### config.mk
export PLATFORM = asap7
export DESIGN_NAME = bin2bcd_seq_flat
export DESIGN_NICKNAME = d
export VERILOG_FILES = /design/src/rtl/bin2bcd_pkg.sv /design/src/rtl/bin2bcd_seq_if.sv /design/src/rtl/bcd_digit_adj.sv /design/src/rtl/bin2bcd_seq.sv /design/src/flat_wrapper.sv
export SDC_FILE = /design/constraint.sdc
export NUM_CORES = 1
export LEC_CHECK = 0
export ABC_AREA = 1
export BUFFER_PORTS_ARGS = -buffer_cell BUFx4_ASAP7_75t_R
export CAP_MARGIN = 15
export CORE_AREA = 1 1 8.8 9
export CORNER = BC
export DETAILED_ROUTE_END_ITERATION = 7
export DIE_AREA = 0 0 9.8 10
export PLACE_DENSITY_LB_ADDON = 0.12
export SLEW_MARGIN = 20
export SYNTH_ARGS = -nofsm -noshare
export SYNTH_HDL_FRONTEND = slang
export SYNTH_SLANG_ARGS = --single-unit
### constraint.sdc
# times in ps, capacitances in fF
create_clock -name clk -period 230 [get_ports clk]
set_input_delay 34.5 -clock clk [delete_from_list [all_inputs] [get_ports clk]]
set_output_delay 34.5 -clock clk [all_outputs]
set_load 1 [all_outputs]
### src/rtl/bin2bcd_pkg.sv
// bin2bcd_pkg
//   Shared constants for the sequential binary-to-BCD converter:
//   - FSM state encodings (IDLE / SHIFT / DONE)
//   - BCD digit width and the add-3 threshold
//   - pow10(), used by the elaboration-time size check
//   Optional feature macro used by the block: BCD_BLANK_EN.
package bin2bcd_pkg;

   localparam logic [1:0] IDLE  = 2'd0;
   localparam logic [1:0] SHIFT = 2'd1;
   localparam logic [1:0] DONE  = 2'd2;

   localparam int         BCD_DIGIT_W   = 4;
   localparam logic [3:0] ADJ_THRESHOLD = 4'd5;

   // 10**n as a 64-bit value. Keeps the range check free of 32-bit overflow.
   function automatic longint unsigned pow10(input int n);
      longint unsigned r;
      r = 64'd1;
      for (int k = 0; k < n; k++) begin
         r = r * 64'd10;
      end
      return r;
   endfunction

endpackage

### src/rtl/bin2bcd_seq_if.sv
// bin2bcd_seq_if
//   start/done handshake bundle between a producer (the multiplier) and the
//   binary-to-BCD converter.
//   master : drives start, bin_in; observes busy, done, bcd_out (, blank)
//   slave  : the converter side
//   Optional feature macro: BCD_BLANK_EN adds the blank mask signal.
interface bin2bcd_seq_if
   import bin2bcd_pkg::*;
#(
   parameter int BIN_WIDTH = 6,
   parameter int DIGITS    = 2
);
   logic                          start;
   logic [BIN_WIDTH-1:0]          bin_in;
   logic                          busy;
   logic                          done;
   logic [BCD_DIGIT_W*DIGITS-1:0] bcd_out;
`ifdef BCD_BLANK_EN
   logic [DIGITS-1:0]             blank;

   modport master (output start, bin_in, input busy, done, bcd_out, blank);
   modport slave  (input start, bin_in, output busy, done, bcd_out, blank);
`else
   modport master (output start, bin_in, input busy, done, bcd_out);
   modport slave  (input start, bin_in, output busy, done, bcd_out);
`endif
endinterface

### src/rtl/bcd_digit_adj.sv
// bcd_digit_adj
//   Combinational double-dabble correction for one BCD digit: adds 3 when
//   the digit is >= 5 so that the following left shift carries correctly
//   into the next decimal digit.
//   Ports: digit_in (4) -> digit_out (4)
module bcd_digit_adj
   import bin2bcd_pkg::*;
(
   input  logic [BCD_DIGIT_W-1:0] digit_in,
   output logic [BCD_DIGIT_W-1:0] digit_out
);

   // Inputs >= 5 only ever reach 9 before adjustment, so 4 bits never wrap.
   assign digit_out = (digit_in >= ADJ_THRESHOLD) ? digit_in + 4'd3 : digit_in;

endmodule

### src/rtl/bin2bcd_seq.sv
// bin2bcd_seq
//   Sequential shift-and-add-3 binary-to-BCD converter. A one-cycle start
//   samples bin_in; BIN_WIDTH shift cycles later bcd_out is updated and done
//   pulses for one cycle. start while busy or in DONE is ignored.
//   Ports:
//     clk    rising-edge clock
//     reset  asynchronous, active-high reset
//     bus    bin2bcd_seq_if.slave: start, bin_in, busy, done, bcd_out
//            (+ blank leading-zero mask when BCD_BLANK_EN is defined)
//   Optional feature macro: BCD_BLANK_EN.
module bin2bcd_seq
   import bin2bcd_pkg::*;
#(
   parameter int BIN_WIDTH = 6,
   parameter int DIGITS    = 2
)(
   input  logic          clk,
   input  logic          reset,
   bin2bcd_seq_if.slave  bus
);

   localparam int SCR_W = BCD_DIGIT_W * DIGITS;
   localparam int CNT_W = $clog2(BIN_WIDTH + 1);

   // The scratch register must be able to hold the largest input value.
   if (pow10(DIGITS) <= ((64'd1 << BIN_WIDTH) - 64'd1)) begin : g_size_check
      $error("bin2bcd_seq: DIGITS=%0d too small for BIN_WIDTH=%0d", DIGITS, BIN_WIDTH);
   end

   logic [1:0]           state_reg;
   logic [CNT_W-1:0]     count_reg;
   logic [BIN_WIDTH-1:0] bin_reg;
   logic [SCR_W-1:0]     scratch_reg;
   logic [SCR_W-1:0]     bcd_reg;
   logic                 busy_reg;
   logic                 done_reg;

   logic [SCR_W-1:0]     adjusted;
   logic [SCR_W-1:0]     scratch_next;
   logic [BIN_WIDTH-1:0] bin_next;
   logic                 unused_top_bit;

   // Per-digit add-3 ahead of each shift.
   for (genvar gi = 0; gi < DIGITS; gi++) begin : g_adj
      bcd_digit_adj u_adj (
         .digit_in  (scratch_reg[gi*BCD_DIGIT_W +: BCD_DIGIT_W]),
         .digit_out (adjusted[gi*BCD_DIGIT_W +: BCD_DIGIT_W])
      );
   end

   // {scratch, bin} << 1; the bit leaving the top of scratch is always zero
   // given the DIGITS/BIN_WIDTH constraint.
   assign {unused_top_bit, scratch_next, bin_next} = {adjusted, bin_reg, 1'b0};

`ifdef BCD_BLANK_EN
   logic [DIGITS-1:0] blank_reg;
   logic [DIGITS-1:0] blank_next;
   logic              nonzero_above;

   // Digit i is blanked when it and every higher digit are zero; digit 0 is
   // never blanked so a zero result still shows one "0".
   always_comb begin
      blank_next    = '0;
      nonzero_above = 1'b0;
      for (int i = DIGITS - 1; i >= 1; i--) begin
         nonzero_above = nonzero_above |
                         (scratch_next[i*BCD_DIGIT_W +: BCD_DIGIT_W] != '0);
         blank_next[i] = ~nonzero_above;
      end
   end

   always_ff @(posedge clk or posedge reset) begin
      if (reset) begin
         blank_reg <= ~(DIGITS'(1));
      end else if (state_reg == SHIFT && count_reg == CNT_W'(1)) begin
         blank_reg <= blank_next;
      end
   end

   assign bus.blank = blank_reg;
`endif

   always_ff @(posedge clk or posedge reset) begin
      if (reset) begin
         state_reg   <= IDLE;
         count_reg   <= '0;
         bin_reg     <= '0;
         scratch_reg <= '0;
         bcd_reg     <= '0;
         busy_reg    <= 1'b0;
         done_reg    <= 1'b0;
      end else begin
         case (state_reg)
            IDLE: begin
               if (bus.start) begin
                  bin_reg     <= bus.bin_in;
                  scratch_reg <= '0;
                  count_reg   <= CNT_W'(BIN_WIDTH);
                  busy_reg    <= 1'b1;
                  state_reg   <= SHIFT;
               end
            end
            SHIFT: begin
               scratch_reg <= scratch_next;
               bin_reg     <= bin_next;
               count_reg   <= count_reg - CNT_W'(1);
               // Last shift: publish the shifted result as we enter DONE.
               if (count_reg == CNT_W'(1)) begin
                  bcd_reg   <= scratch_next;
                  busy_reg  <= 1'b0;
                  done_reg  <= 1'b1;
                  state_reg <= DONE;
               end
            end
            DONE: begin
               done_reg  <= 1'b0;
               state_reg <= IDLE;
            end
            default: begin
               busy_reg  <= 1'b0;
               done_reg  <= 1'b0;
               state_reg <= IDLE;
            end
         endcase
      end
   end

   assign bus.busy    = busy_reg;
   assign bus.done    = done_reg;
   assign bus.bcd_out = bcd_reg;

endmodule

### src/flat_wrapper.sv
// flat-port wrapper written by rule: the top's interface ports become plain ports
module bin2bcd_seq_flat import bin2bcd_pkg::*;
#(
   parameter int BIN_WIDTH = 6,
   parameter int DIGITS    = 2
)
  (clk, reset, bus_start, bus_bin_in, bus_busy, bus_done, bus_bcd_out);
  bin2bcd_seq_if #(.BIN_WIDTH(BIN_WIDTH), .DIGITS(DIGITS)) bus_i ();
  input  logic clk;
  input  logic reset;
  input wire logic [$bits(bus_i.start)-1:0] bus_start;
  input wire logic [$bits(bus_i.bin_in)-1:0] bus_bin_in;
  output wire logic [$bits(bus_i.busy)-1:0] bus_busy;
  output wire logic [$bits(bus_i.done)-1:0] bus_done;
  output wire logic [$bits(bus_i.bcd_out)-1:0] bus_bcd_out;
  assign bus_i.start = bus_start;
  assign bus_i.bin_in = bus_bin_in;
  assign bus_busy = bus_i.busy;
  assign bus_done = bus_i.done;
  assign bus_bcd_out = bus_i.bcd_out;
  bin2bcd_seq #(.BIN_WIDTH(BIN_WIDTH), .DIGITS(DIGITS)) u_core (.clk(clk), .reset(reset), .bus(bus_i));
endmodule
== After elaboration in Yosys (flattened, before gate mapping) ==
Cells that the tools add are included.
Storage, ports and cells
  output and inout port bits: 10
  word-level logic and storage cells: 42
  input bits: 9
  register bits after elaboration: 29
Cells by class
  muxes and demuxes: 16
  reduce and logical (&&, ||, !) cells: 7
  eq/ne operators: 5
  bitwise operators: 2
  $lt $le $gt $ge: 2
  add/sub/neg operators: 3
Operator list (number)
  $pmux W8 S2: 1
  $pmux W6 S2: 1
  $ge A4 B3 Y1 const B: 2
  $mux W8: 1
  $reduce_and A2 Y1: 4
  $mux W3: 2
  $mux W6: 1
  $pmux W3 S2: 1
  $add A4 B2 Y4 const B: 1
  $mux W2: 2
  $mux W4: 1
  $pmux W2 S2: 1
  $add A3 B2 Y3 const B: 1
  $eq A3 B1 Y1 const B: 1
  $mux W1: 3
  $pmux W1 S3: 1
  $reduce_and A3 Y1: 1
  $sub A3 B1 Y3 const B: 1
  $eq A2 B1 Y1 const B: 1
  $eq A2 B2 Y1 const B: 1
  $logic_not A2 Y1: 1
  $ne A2 B1 Y1 const B: 1
  $ne A2 B2 Y1 const B: 1
  $not A1 Y1: 2
  2 further kinds: 2

== Longest topological paths before layout ==
Gate-level depths: netlist (run 1).
  depth in word-level cells: 3
  mapped depth: 7
  mapped depth without buffers: 7

== Hierarchy ==
A second synthesis (run 1) with hierarchy kept.
Second synthesis, totals
  cell total of the unflattened synthesis: 181
  area, all modules: 25.457 sq um
Modules (own cells, without submodules)
  bin2bcd_seq: times used 1, cells an instance 149, area each 21.928 sq um, sequential area each 10.993 sq um
  bcd_digit_adj: times used 2, cells an instance 16, area each 1.764 sq um, sequential area each 0.000 sq um

== Worst setup path before layout (run 1) ==
No wires, ideal clock.
  path kind: reg2reg
  start point: register u_core.state_reg[1]
  end point: register u_core.bcd_reg[1] (netlist: u_core.bus.bcd_out[1])
  buffers on the path: 0
  arrival time: 150.5 ps
  data required time: 215.0 ps
  slack: 64.6 ps
  cell stages (with the launch flop): 8
  clock period less this slack: 165.4 ps
  cells stage by stage: DFFASRHQNx1 -> INVx2 -> NOR2x2 -> INVx5 -> NOR2x2 -> INVx3 -> NAND2x1 -> NAND2x1
On the way
  cells in the longest elaborated chain, start to end: 2
Ends and longest elaborated chain
  from (decl): line bin2bcd_seq.sv:30  | logic [1:0] state_reg;
  from (signal assigned): line bin2bcd_seq.sv:85  | state_reg <= IDLE;
  from (signal assigned): line bin2bcd_seq.sv:100  | state_reg <= SHIFT;
  from (signal assigned): line bin2bcd_seq.sv:112  | state_reg <= DONE;
  $eq A2 B1 Y1: line bin2bcd_seq.sv:93  | case (state_reg)
  $reduce_and A2 Y1 (no source line)
  to (signal assigned): line bin2bcd_seq.sv:109  | bcd_reg <= scratch_next;
  to (decl): line bin2bcd_seq.sv:34  | logic [SCR_W-1:0] bcd_reg;
No other way between the ends.
A chain may end at the register's enable or synchronous reset.

== Worst setup path in the final report (run 1) ==
  start point: register u_core.count_reg[0]
  end point: register u_core.bcd_reg[1] (netlist: u_core.bus.bcd_out[1])
On the way
  cells in the longest elaborated chain, start to end: 2
Ends and longest elaborated chain
  from (decl): line bin2bcd_seq.sv:31  | logic [CNT_W-1:0] count_reg;
  from (signal assigned): line bin2bcd_seq.sv:98  | count_reg <= CNT_W'(BIN_WIDTH);
  from (signal assigned): line bin2bcd_seq.sv:106  | count_reg <= count_reg - CNT_W'(1);
  $eq A3 B1 Y1: line bin2bcd_seq.sv:108  | if (count_reg == CNT_W'(1)) begin
  $reduce_and A2 Y1 (no source line)
No other way between the ends.

==> flow_summary.yaml, run 1 <==
global_routing:
  grt_busiest_layer: "M3"
  m3_usage_pct: 11.7
  track_usage_pct: 5.35
  grt_pass1_wl_um: 668
  grt_max_degree: 17
  grt_overflow: 0
  use_m2_pct: 10.3
  grt_pass1_vias: 1520
  m4_usage_pct: 2.55
worst_setup_path:
  rr_worst_depth: 6
  cp-start-kind: "register"
  reg2reg_from: "u_core.count_reg[0]"
  cp_num_buf_inv: 2
  arrival_ps: 216
  cp_slowest_cell: "DFFASRHQNx1"
  end_kind: "register"
  slowest_delay_ps: 53
  r2r_setup_slack_ps: 37
  crit_type: "reg2reg"
  worstPathCellList: "INVx1, NAND3x1, NOR2x2, INVx3, NAND2x1, NAND2x1"
  worstReg2RegEnd: "u_core.bus.bcd_out[1]"
  required_ps: 253
  crit_top_cell: "NAND2x1"
  cp_top_family: "simple AND/OR/NAND/NOR gates"
  crit_fanout: 11
die:
  fp.dieArea_um2: 98.0
  coreArea_um2: 60.5
  start_util_pct: 38.8
  rows: 29
  ios: 19
  die_h_um: 10
  dieWidth_um: 9.80
power_and_ir_drop:
  internal_power_mw: 0.603
  power.density_mw_per_mm2: 37800
  switchingPower_mw: 0.474
  combPwrFrac_pct: 53.5
  seqPwrFrac_pct: 36.3
  switching_share_pct: 44.0
  p_leak_nw: 12.5
  ir_worst_vdd_mv: 5.27
  clockPowerShare_pct: 10.3
yosys:
  syn_area_um2: 23.5
  yosysTopAreaCellShare_pct: 46.8
  netlist_instances: 161
  synth_top_cell_by_area: "DFFASRHQNx1"
  synth.distinct_cells: 25
  async_reset_ff_share_pct: 100
  yosys.cell_count.top_type: "DFFASRHQNx1"
  ys_seq_elements: 29
  synth_commonest_cells: "29 x DFFASRHQNx1, 27 x INVx1, 21 x NAND2x1, 19 x OAI21x1, 15 x AOI21x1"
  synth-main-ff-cell: "DFFASRHQNx1"
  synth_warnings: 1
  syn_avg_cell_area_um2: 0.146
  ys_seq_area_share_pct: 46.8
  synth.area.top_cells: "DFFASRHQNx1 47%, OAI21x1 9.4%, NAND2x1 7.8%"
layout:
  fin_cells: 271
  final_nets: 221
  area_delta_synth_final_pct: 21.4
  stdcell_area_um2: 28.5
  antenna_cells: 0
  regArea_um2: 11.0
  fillerInstances: 329
  multi_input_area_um2: 10.4
  drive_gt1_share_pct: 22.5
sta:
  slew_viol_final: 0
  slew_headroom_pct: 68.4
  min_period_ps: 193
  finalSetupTns_ps: 0
  fmax_mhz: 5180
  tightest_slew_ps: 101
  setup_violations: 0
  period_share_pct: 83.9
  skew_ps: 3.14
  hold_viol: 0
  rsz0062_at_grt: "false"
  setup_ws_ps: 37.0
clock_network:
  cts_root_buf: "BUFx2"
  cts_tree: "built"
  clk_latency_ps: 36
  clock_path_buffers: 2
  cts_buffers: 5
  ctsResizeCount: 0
  cts_setup_buffers: 0
  cts_hold_buf: 0
  clkSinkCount: 29
  cts.clk_slew.worst_paths_ps: 21
  cts_max_level: 2
route:
  dr_wl_m4_um: 29
  routed_wl_um: 390
  via_per_inst: 5.44
  drc: 0
  first_pass_iters: 2
  num_vias: 1475
  drtAntennaViolNets: 0
  wl_m2_um: 149
  drtIter0Drc: 14
  wl_per_cell_um: 1.44
  wl_m3_um: 205
run_status:
  status: "finished clean"
min_path:
  hp-class: "in2reg"
  min_from: "bus_bin_in[0]"
  holdPathEnd: "u_core.bin_reg[0]"
  whs_path_depth: 2
placement:
  finalWeightedCongestion: 0.506
  dp_hpwl_um: 305
  placed_cell_area_um2: 27.9
  io_buffers: 18
  place_ws_ps: 41.4
  dpl.cell_count: 263
flow_run:
  cap_violations: 0
==> power by group through the flow <==
stage | sequential [mW] | clock (mW) | combinational [mW]
after global placement | 0.395 | 0 | 0.574
after floorplan | 0.376 | 0 | 0.504
after CTS | 0.392 | 0.112 | 0.582
after detailed placement | 0.397 | 0 | 0.580
final | 0.390 | 0.111 | 0.575
after global routing | 0.396 | 0.117 | 0.606
==> through the flow <==
step / power (mW) / utilization, % / hold WS (ps)
2_1_floorplan: 0.880 / - / 36.4
5_1_grt: 1.12 / 47.1 / 11.6
3_5_place_dp: 0.978 / 46.2 / 39.5
6_report: 1.08 / 47.1 / 14.0
4_1_cts: 1.09 / 47.1 / 13.1
3_3_place_gp: 0.969 / 46.2 / 38.4
==> per-layer routing <==
metal / vias to the layer above / part of all wire [%]
M4: 8 / 7.4
M2: 845 / 38
M5: 0 / 1.5
M3: 45 / 53
M7: - / 0
M1: 577 / -
M6: 0 / 0
==> cell usage in the layout, fill, tap and decap left out <==
cell type    Yosys  layout
NAND2x2          1       1
NOR2x1           6       6
INVx5            1       1
OA21x2           2       2
AO22x1           2       2
TIEHIx1          1      29
AOI21x1         15      15
OAI21x1         19      19
BUFx3            2       3
NOR3x1           4       4
AND2x2           5       5
BUFx2            2       8
NOR2x2           3       3
AND3x1           2       2
DFFASRHQNx1     29      29
INVx3            1       1
OAI22x1          1       1
BUFx4            0      18
NAND2x1         21      21
AO21x2           1       1
INVx1           27      27
AO21x1           8       8
NAND3x1          2       2
INVx2            2       2
XOR2x2           3       3
==> cell families (layout without fill, tap and decap cells) <==
family,Yosys count,after routing,synth area share (%)
buffers and inverters,36,60,8.76
XOR/XNOR,3,3,2.05
flip-flops,29,29,46.8
AND/OR/NAND/NOR,44,44,19.3
AO/OA/AOI/OAI,48,48,22.9
other,1,29,0.186
==> worst register-to-register path, delay by kind of cell, from the launching register on <==
| kind | cells | stage delay (ps) |
|---|---|---|
| AND/OR/NAND/NOR | 4 | 81 |
| buffers and inverters | 2 | 46 |
| flip-flops | 1 | 53 |
==> cell type report <==
cell class	instances	area share [%]
flip-flops and latches	29	38.6
multi-input cells	95	36.4
repair buffers	21	7.37
well taps	58	5.94
inverters	31	5.17
tie cells	29	4.45
clock buffers	8	2.05
==> how the worst max path moves through the flow <==
stage / slack (ps) / from / depth (start not counted) / endpoint
2_1_floorplan: 65 / u_core.state_reg[1] / 7 / u_core.bus.bcd_out[1]
3_3_place_gp: 44 / u_core.state_reg[1] / 7 / u_core.bus.bcd_out[6]
3_5_place_dp: 41 / u_core.count_reg[1] / 5 / u_core.bus.bcd_out[1]
4_1_cts: 37 / u_core.count_reg[0] / 6 / u_core.bus.bcd_out[1]
5_1_grt: 30 / u_core.count_reg[0] / 6 / u_core.bus.bcd_out[2]
6_report: 37 / u_core.count_reg[0] / 6 / u_core.bus.bcd_out[1]
Power figures use the tool's default switching activity.
==> run 2, diff against run 1 <==
- clock period: 230 -> 195 ps (I/O delays scaled with it)
==> run 2 against run 1 <==
Combinational power increased by 21%; clock skew is 0.87 ps lower; global-route usage is 0.057 points lower; non-clock buffer count increased by 2; register-to-register slack lost 18 ps; largest cell class unchanged; largest power group unchanged.
==> flow_summary.yaml, run 2 (synthesis gave the netlist of run 1 again) <==
power_and_ir_drop:
  combPwrFrac_pct: 54.0
  seqPwrFrac_pct: 35.2
  ir_worst_vdd_mv: 6.79
  p_leak_nw: 12.8
  internal_power_mw: 0.727
  total_power_mw: 1.28
  switchingPower_mw: 0.558
  power.density_mw_per_mm2: 44800
  clockPowerShare_pct: 10.7
  switching_share_pct: 43.4
die:
  rows: 29
  dieWidth_um: 9.80
  coreArea_um2: 60.5
  ios: 19
  fp.dieArea_um2: 98.0
  start_util_pct: 38.8
  die_h_um: 10
worst_setup_path:
  arrival_ps: 198
  slowest_delay_ps: 62
  worstPathCellList: "INVx2, NOR2x2, INVx5, NOR2x2, BUFx3, OAI21x1, NAND2x1"
  crit_top_cell: "NOR2x2"
  crit_fanout: 8
  cp-start-kind: "register"
  crit_type: "reg2reg"
  cp_slowest_cell: "DFFASRHQNx1"
  end_kind: "register"
  required_ps: 217
  cp_top_family: "flip-flops"
  cp_num_buf_inv: 3
layout:
  area_delta_synth_final_pct: 22.2
  antenna_cells: 0
  final_nets: 223
  final_cell_mix: "29 x DFFASRHQNx1, 29 x TIEHIx1, 27 x INVx1"
  final_util_pct: 47.5
  drive_gt1_share_pct: 22.9
sta:
  period_share_pct: 90.2
  setup_violations: 0
  hold_viol: 0
  tightest_slew_ps: 72.8
  finalSetupTns_ps: 0
  slew_headroom_pct: 77.3
  fmax_mhz: 5690
  skew_ps: 2.27
  min_period_ps: 176
  slew_viol_final: 0
  rsz0062_at_grt: "false"
global_routing:
  track_usage_pct: 5.29
  grt_pass1_wl_um: 660
  grt_pass1_vias: 1437
  grt_max_degree: 30
  grt_overflow: 0
flow_run:
  cap_violations: 0
route:
  drtAntennaViolNets: 0
  wl_per_cell_um: 1.40
  via_per_inst: 5.31
  num_vias: 1445
  first_pass_iters: 2
  drc: 0
  routed_wl_um: 382
  drtIter0Drc: 27
clock_network:
  cts_root_buf: "BUFx2"
  clkSinkCount: 29
  ctsResizeCount: 0
  cts_tree: "built"
  clk_latency_ps: 35
  clock_path_buffers: 2
  cts.clk_slew.worst_paths_ps: 20
  cts_max_level: 2
  cts_setup_buffers: 0
  cts_hold_buf: 0
  cts_buffers: 5
placement:
  dp_hpwl_um: 291
  finalWeightedCongestion: 0.511
  io_buffers: 18
min_path:
  hp-class: "in2reg"
run_status:
  status: "finished clean"
[run 2: cell types whose count changed in the layout (fill, tap and decap cells not counted)]
cell	change
BUFx3	+2
BUFx8	+1
BUFx2	-2
[run 2: worst paths after layout]
check / slack [ps] / cells past startpoint / from / end
max: 19 / 7 / u_core.state_reg[1] / u_core.bus.bcd_out[2]
min: 9 / 2 / bus_bin_in[0] / u_core.bin_reg[0]
max reg2reg: 19 / 7 / u_core.state_reg[1] / u_core.bus.bcd_out[2]
min reg2reg: 39 / 1 / u_core.bus.bcd_out[0] / u_core.bus.bcd_out[0]
max in group asynchronous: 157 / 3 / reset / u_core.bus.bcd_out[3]
min in group asynchronous: 20 / 3 / reset / u_core.bin_reg[3]
[run 2: cell type report]
class / instances / area, um2
well taps: 58 / 1.69
fillers: 325 / 31.8
multi-input cells: 95 / 10.4
tie cells: 29 / 1.27
repair buffers: 23 / 2.27
clock buffers: 7 / 0.612
flip-flops and latches: 29 / 11.0
inverters: 31 / 1.47
[run 2: layer usage]
metal  up-vias  track usage [%]  wire length [um]
M7           -                0                 0
M5           0             1.57                 8
M4           8             2.55                26
M1         580                -                 -
M6           0                0                 0
M3          38             10.9               199
M2         819             10.7               147
[run 2: power groups by stage]
stage	Clock (mW)	Sequential (mW)	Combinational, mW
3_3_place_gp	0	0.459	0.695
4_1_cts	0.143	0.454	0.701
5_1_grt	0.149	0.460	0.732
3_5_place_dp	0	0.460	0.699
2_1_floorplan	0	0.443	0.595
6_report	0.138	0.453	0.694
[run 2: metrics by stage]
step	worst slack (ps)	cell area [um2]	instances	hold slack, ps
2_1_floorplan	29.6	24.7	189	31.2
3_3_place_gp	23.9	28.1	265	38.2
3_5_place_dp	24.2	28.1	265	38.8
4_1_cts	19.5	28.7	272	7.73
5_1_grt	12.9	28.7	272	6.16
6_report	19.1	28.7	272	9.35
==> run 3, diff against run 2 <==
- CORE_AREA: 1 1 8.8 9 -> 1 1 9.1 9.3
- DIE_AREA: 0 0 9.8 10 -> 0 0 10.1 10.3
- SYNTH_HIERARCHICAL: default -> 1
- SYNTH_MINIMUM_KEEP_SIZE: default -> 0
==> run 3 against run 2 <==
Sequential cell count unchanged; total power increased by 11%; sequential share of layout area decreased by 2.3 points; critical path depth decreased by 1; largest cell class is now multi-input combinational cells; synthesized area increased by 7.7%.
==> flow_summary.yaml, run 3 <==
sta:
  finalSetupTns_ps: 0
  setup_violations: 0
  rsz0062_at_grt: "false"
  hold_ws_ps: 10.1
  slew_headroom_pct: 78.8
  min_period_ps: 174
  tightest_slew_ps: 67.9
  slew_viol_final: 0
  skew_ps: 2.43
  period_share_pct: 89.5
  setup_ws_ps: 20.5
  hold_viol: 0
  fmax_mhz: 5730
global_routing:
  m3_usage_pct: 9.95
  grt_pass1_wl_um: 687
  grt_overflow: 0
  m4_usage_pct: 2.39
  grt_max_degree: 30
  grt_pass1_vias: 1485
  grt_busiest_layer: "M2"
  track_usage_pct: 5.24
  use_m2_pct: 11.8
yosys:
  syn_area_um2: 25.3
  netlist_instances: 180
  synth_warnings: 35
  syn_avg_cell_area_um2: 0.140
power_and_ir_drop:
  power.density_mw_per_mm2: 46600
  internal_power_mw: 0.772
  p_leak_nw: 12.9
  combPwrFrac_pct: 59.9
  switching_share_pct: 45.8
  total_power_mw: 1.42
  switchingPower_mw: 0.652
  ir_worst_vdd_mv: 6.74
  seqPwrFrac_pct: 30.4
  clockPowerShare_pct: 9.6
placement:
  finalWeightedCongestion: 0.516
  io_buffers: 18
  dpl.cell_count: 287
  placed_cell_area_um2: 29.9
  place_ws_ps: 22.7
  dp_hpwl_um: 311
min_path:
  hp-class: "in2reg"
layout:
  stdcell_area_um2: 30.5
  final_nets: 243
  antenna_cells: 0
  final_cell_mix: "37 x INVx1, 29 x DFFASRHQNx1, 29 x TIEHIx1"
  area_delta_synth_final_pct: 20.8
  final_common_cell: "INVx1"
  drive_gt1_share_pct: 20.5
  final_util_pct: 46.8
  fin_cells: 294
die:
  dieWidth_um: 10.1
  ios: 19
  coreArea_um2: 65.2
  fp.dieArea_um2: 104
  die_h_um: 10.3
  start_util_pct: 38.8
  rows: 30
clock_network:
  clock_path_buffers: 2
  cts_tree: "built"
  cts_buffers: 5
  cts_setup_buffers: 0
  cts.clk_slew.worst_paths_ps: 19
  clkSinkCount: 29
  cts_max_level: 2
  cts_hold_buf: 0
  clk_latency_ps: 36
  ctsResizeCount: 0
  cts_root_buf: "BUFx2"
route:
  drtAntennaViolNets: 0
  wl_per_cell_um: 1.35
  num_vias: 1554
  routed_wl_um: 398
  drc: 0
  first_pass_iters: 2
  drtIter0Drc: 40
  via_per_inst: 5.29
worst_setup_path:
  crit_type: "reg2reg"
  arrival_ps: 197
  required_ps: 218
  end_kind: "register"
  crit_fanout: 12
  cp-start-kind: "register"
run_status:
  status: "finished clean"
flow_run:
  cap_violations: 0
==> run 3: worst paths after layout <==
kind / slack (ps) / startpoint / to / cells past startpoint
max in group asynchronous: 157 / reset / u_core/bus.bcd_out[6] / 3
hold / removal: 10 / bus_bin_in[0] / u_core/bin_reg[0] / 2
min in group asynchronous: 20 / reset / u_core/bin_reg[5] / 3
hold reg to reg: 38 / u_core/scratch_reg[7] / u_core/scratch_reg[7] / 1
setup reg to reg: 21 / u_core/state_reg[0] / u_core/bin_reg[5] / 6
setup / recovery: 21 / u_core/state_reg[0] / u_core/bin_reg[5] / 6
==> run 3: power by group through the flow <==
stage                     registers [mW]  clock network [mW]  logic, mW
after CTS                          0.434               0.141      0.864
final                              0.433               0.137      0.853
after floorplan                    0.447                   0      0.731
after global routing               0.439               0.146      0.904
after detailed placement           0.441                   0      0.862
after global placement             0.441                   0      0.862
==> run 3: area by class of cell <==
| cell class | instances | area, um2 |
|---|---|---|
| tie | 29 | 1.27 |
| multi-input combinational | 101 | 11.4 |
| clock buffer | 7 | 0.612 |
| timing repair buffer | 26 | 2.60 |
| inverter | 42 | 1.92 |
| sequential | 29 | 11.0 |
| fill | 368 | 34.6 |
| tap | 60 | 1.75 |
==> run 3: routing by layer <==
layer / routed length [um] / up-vias
M1: - / 633
M2: 165 / 865
M3: 196 / 43
M4: 25 / 13
M5: 10 / 0
M6: 0 / 0
M7: 0 / -
==> run 3: worst max-delay path, cell delays in order, from the launching register on <==
cell and delay, ps:
DFFASRHQNx1 55, INVx2 19, NAND2x2 25, BUFx6f 27
NOR2x1 11, NOR2x1 11, AOI21x1 10
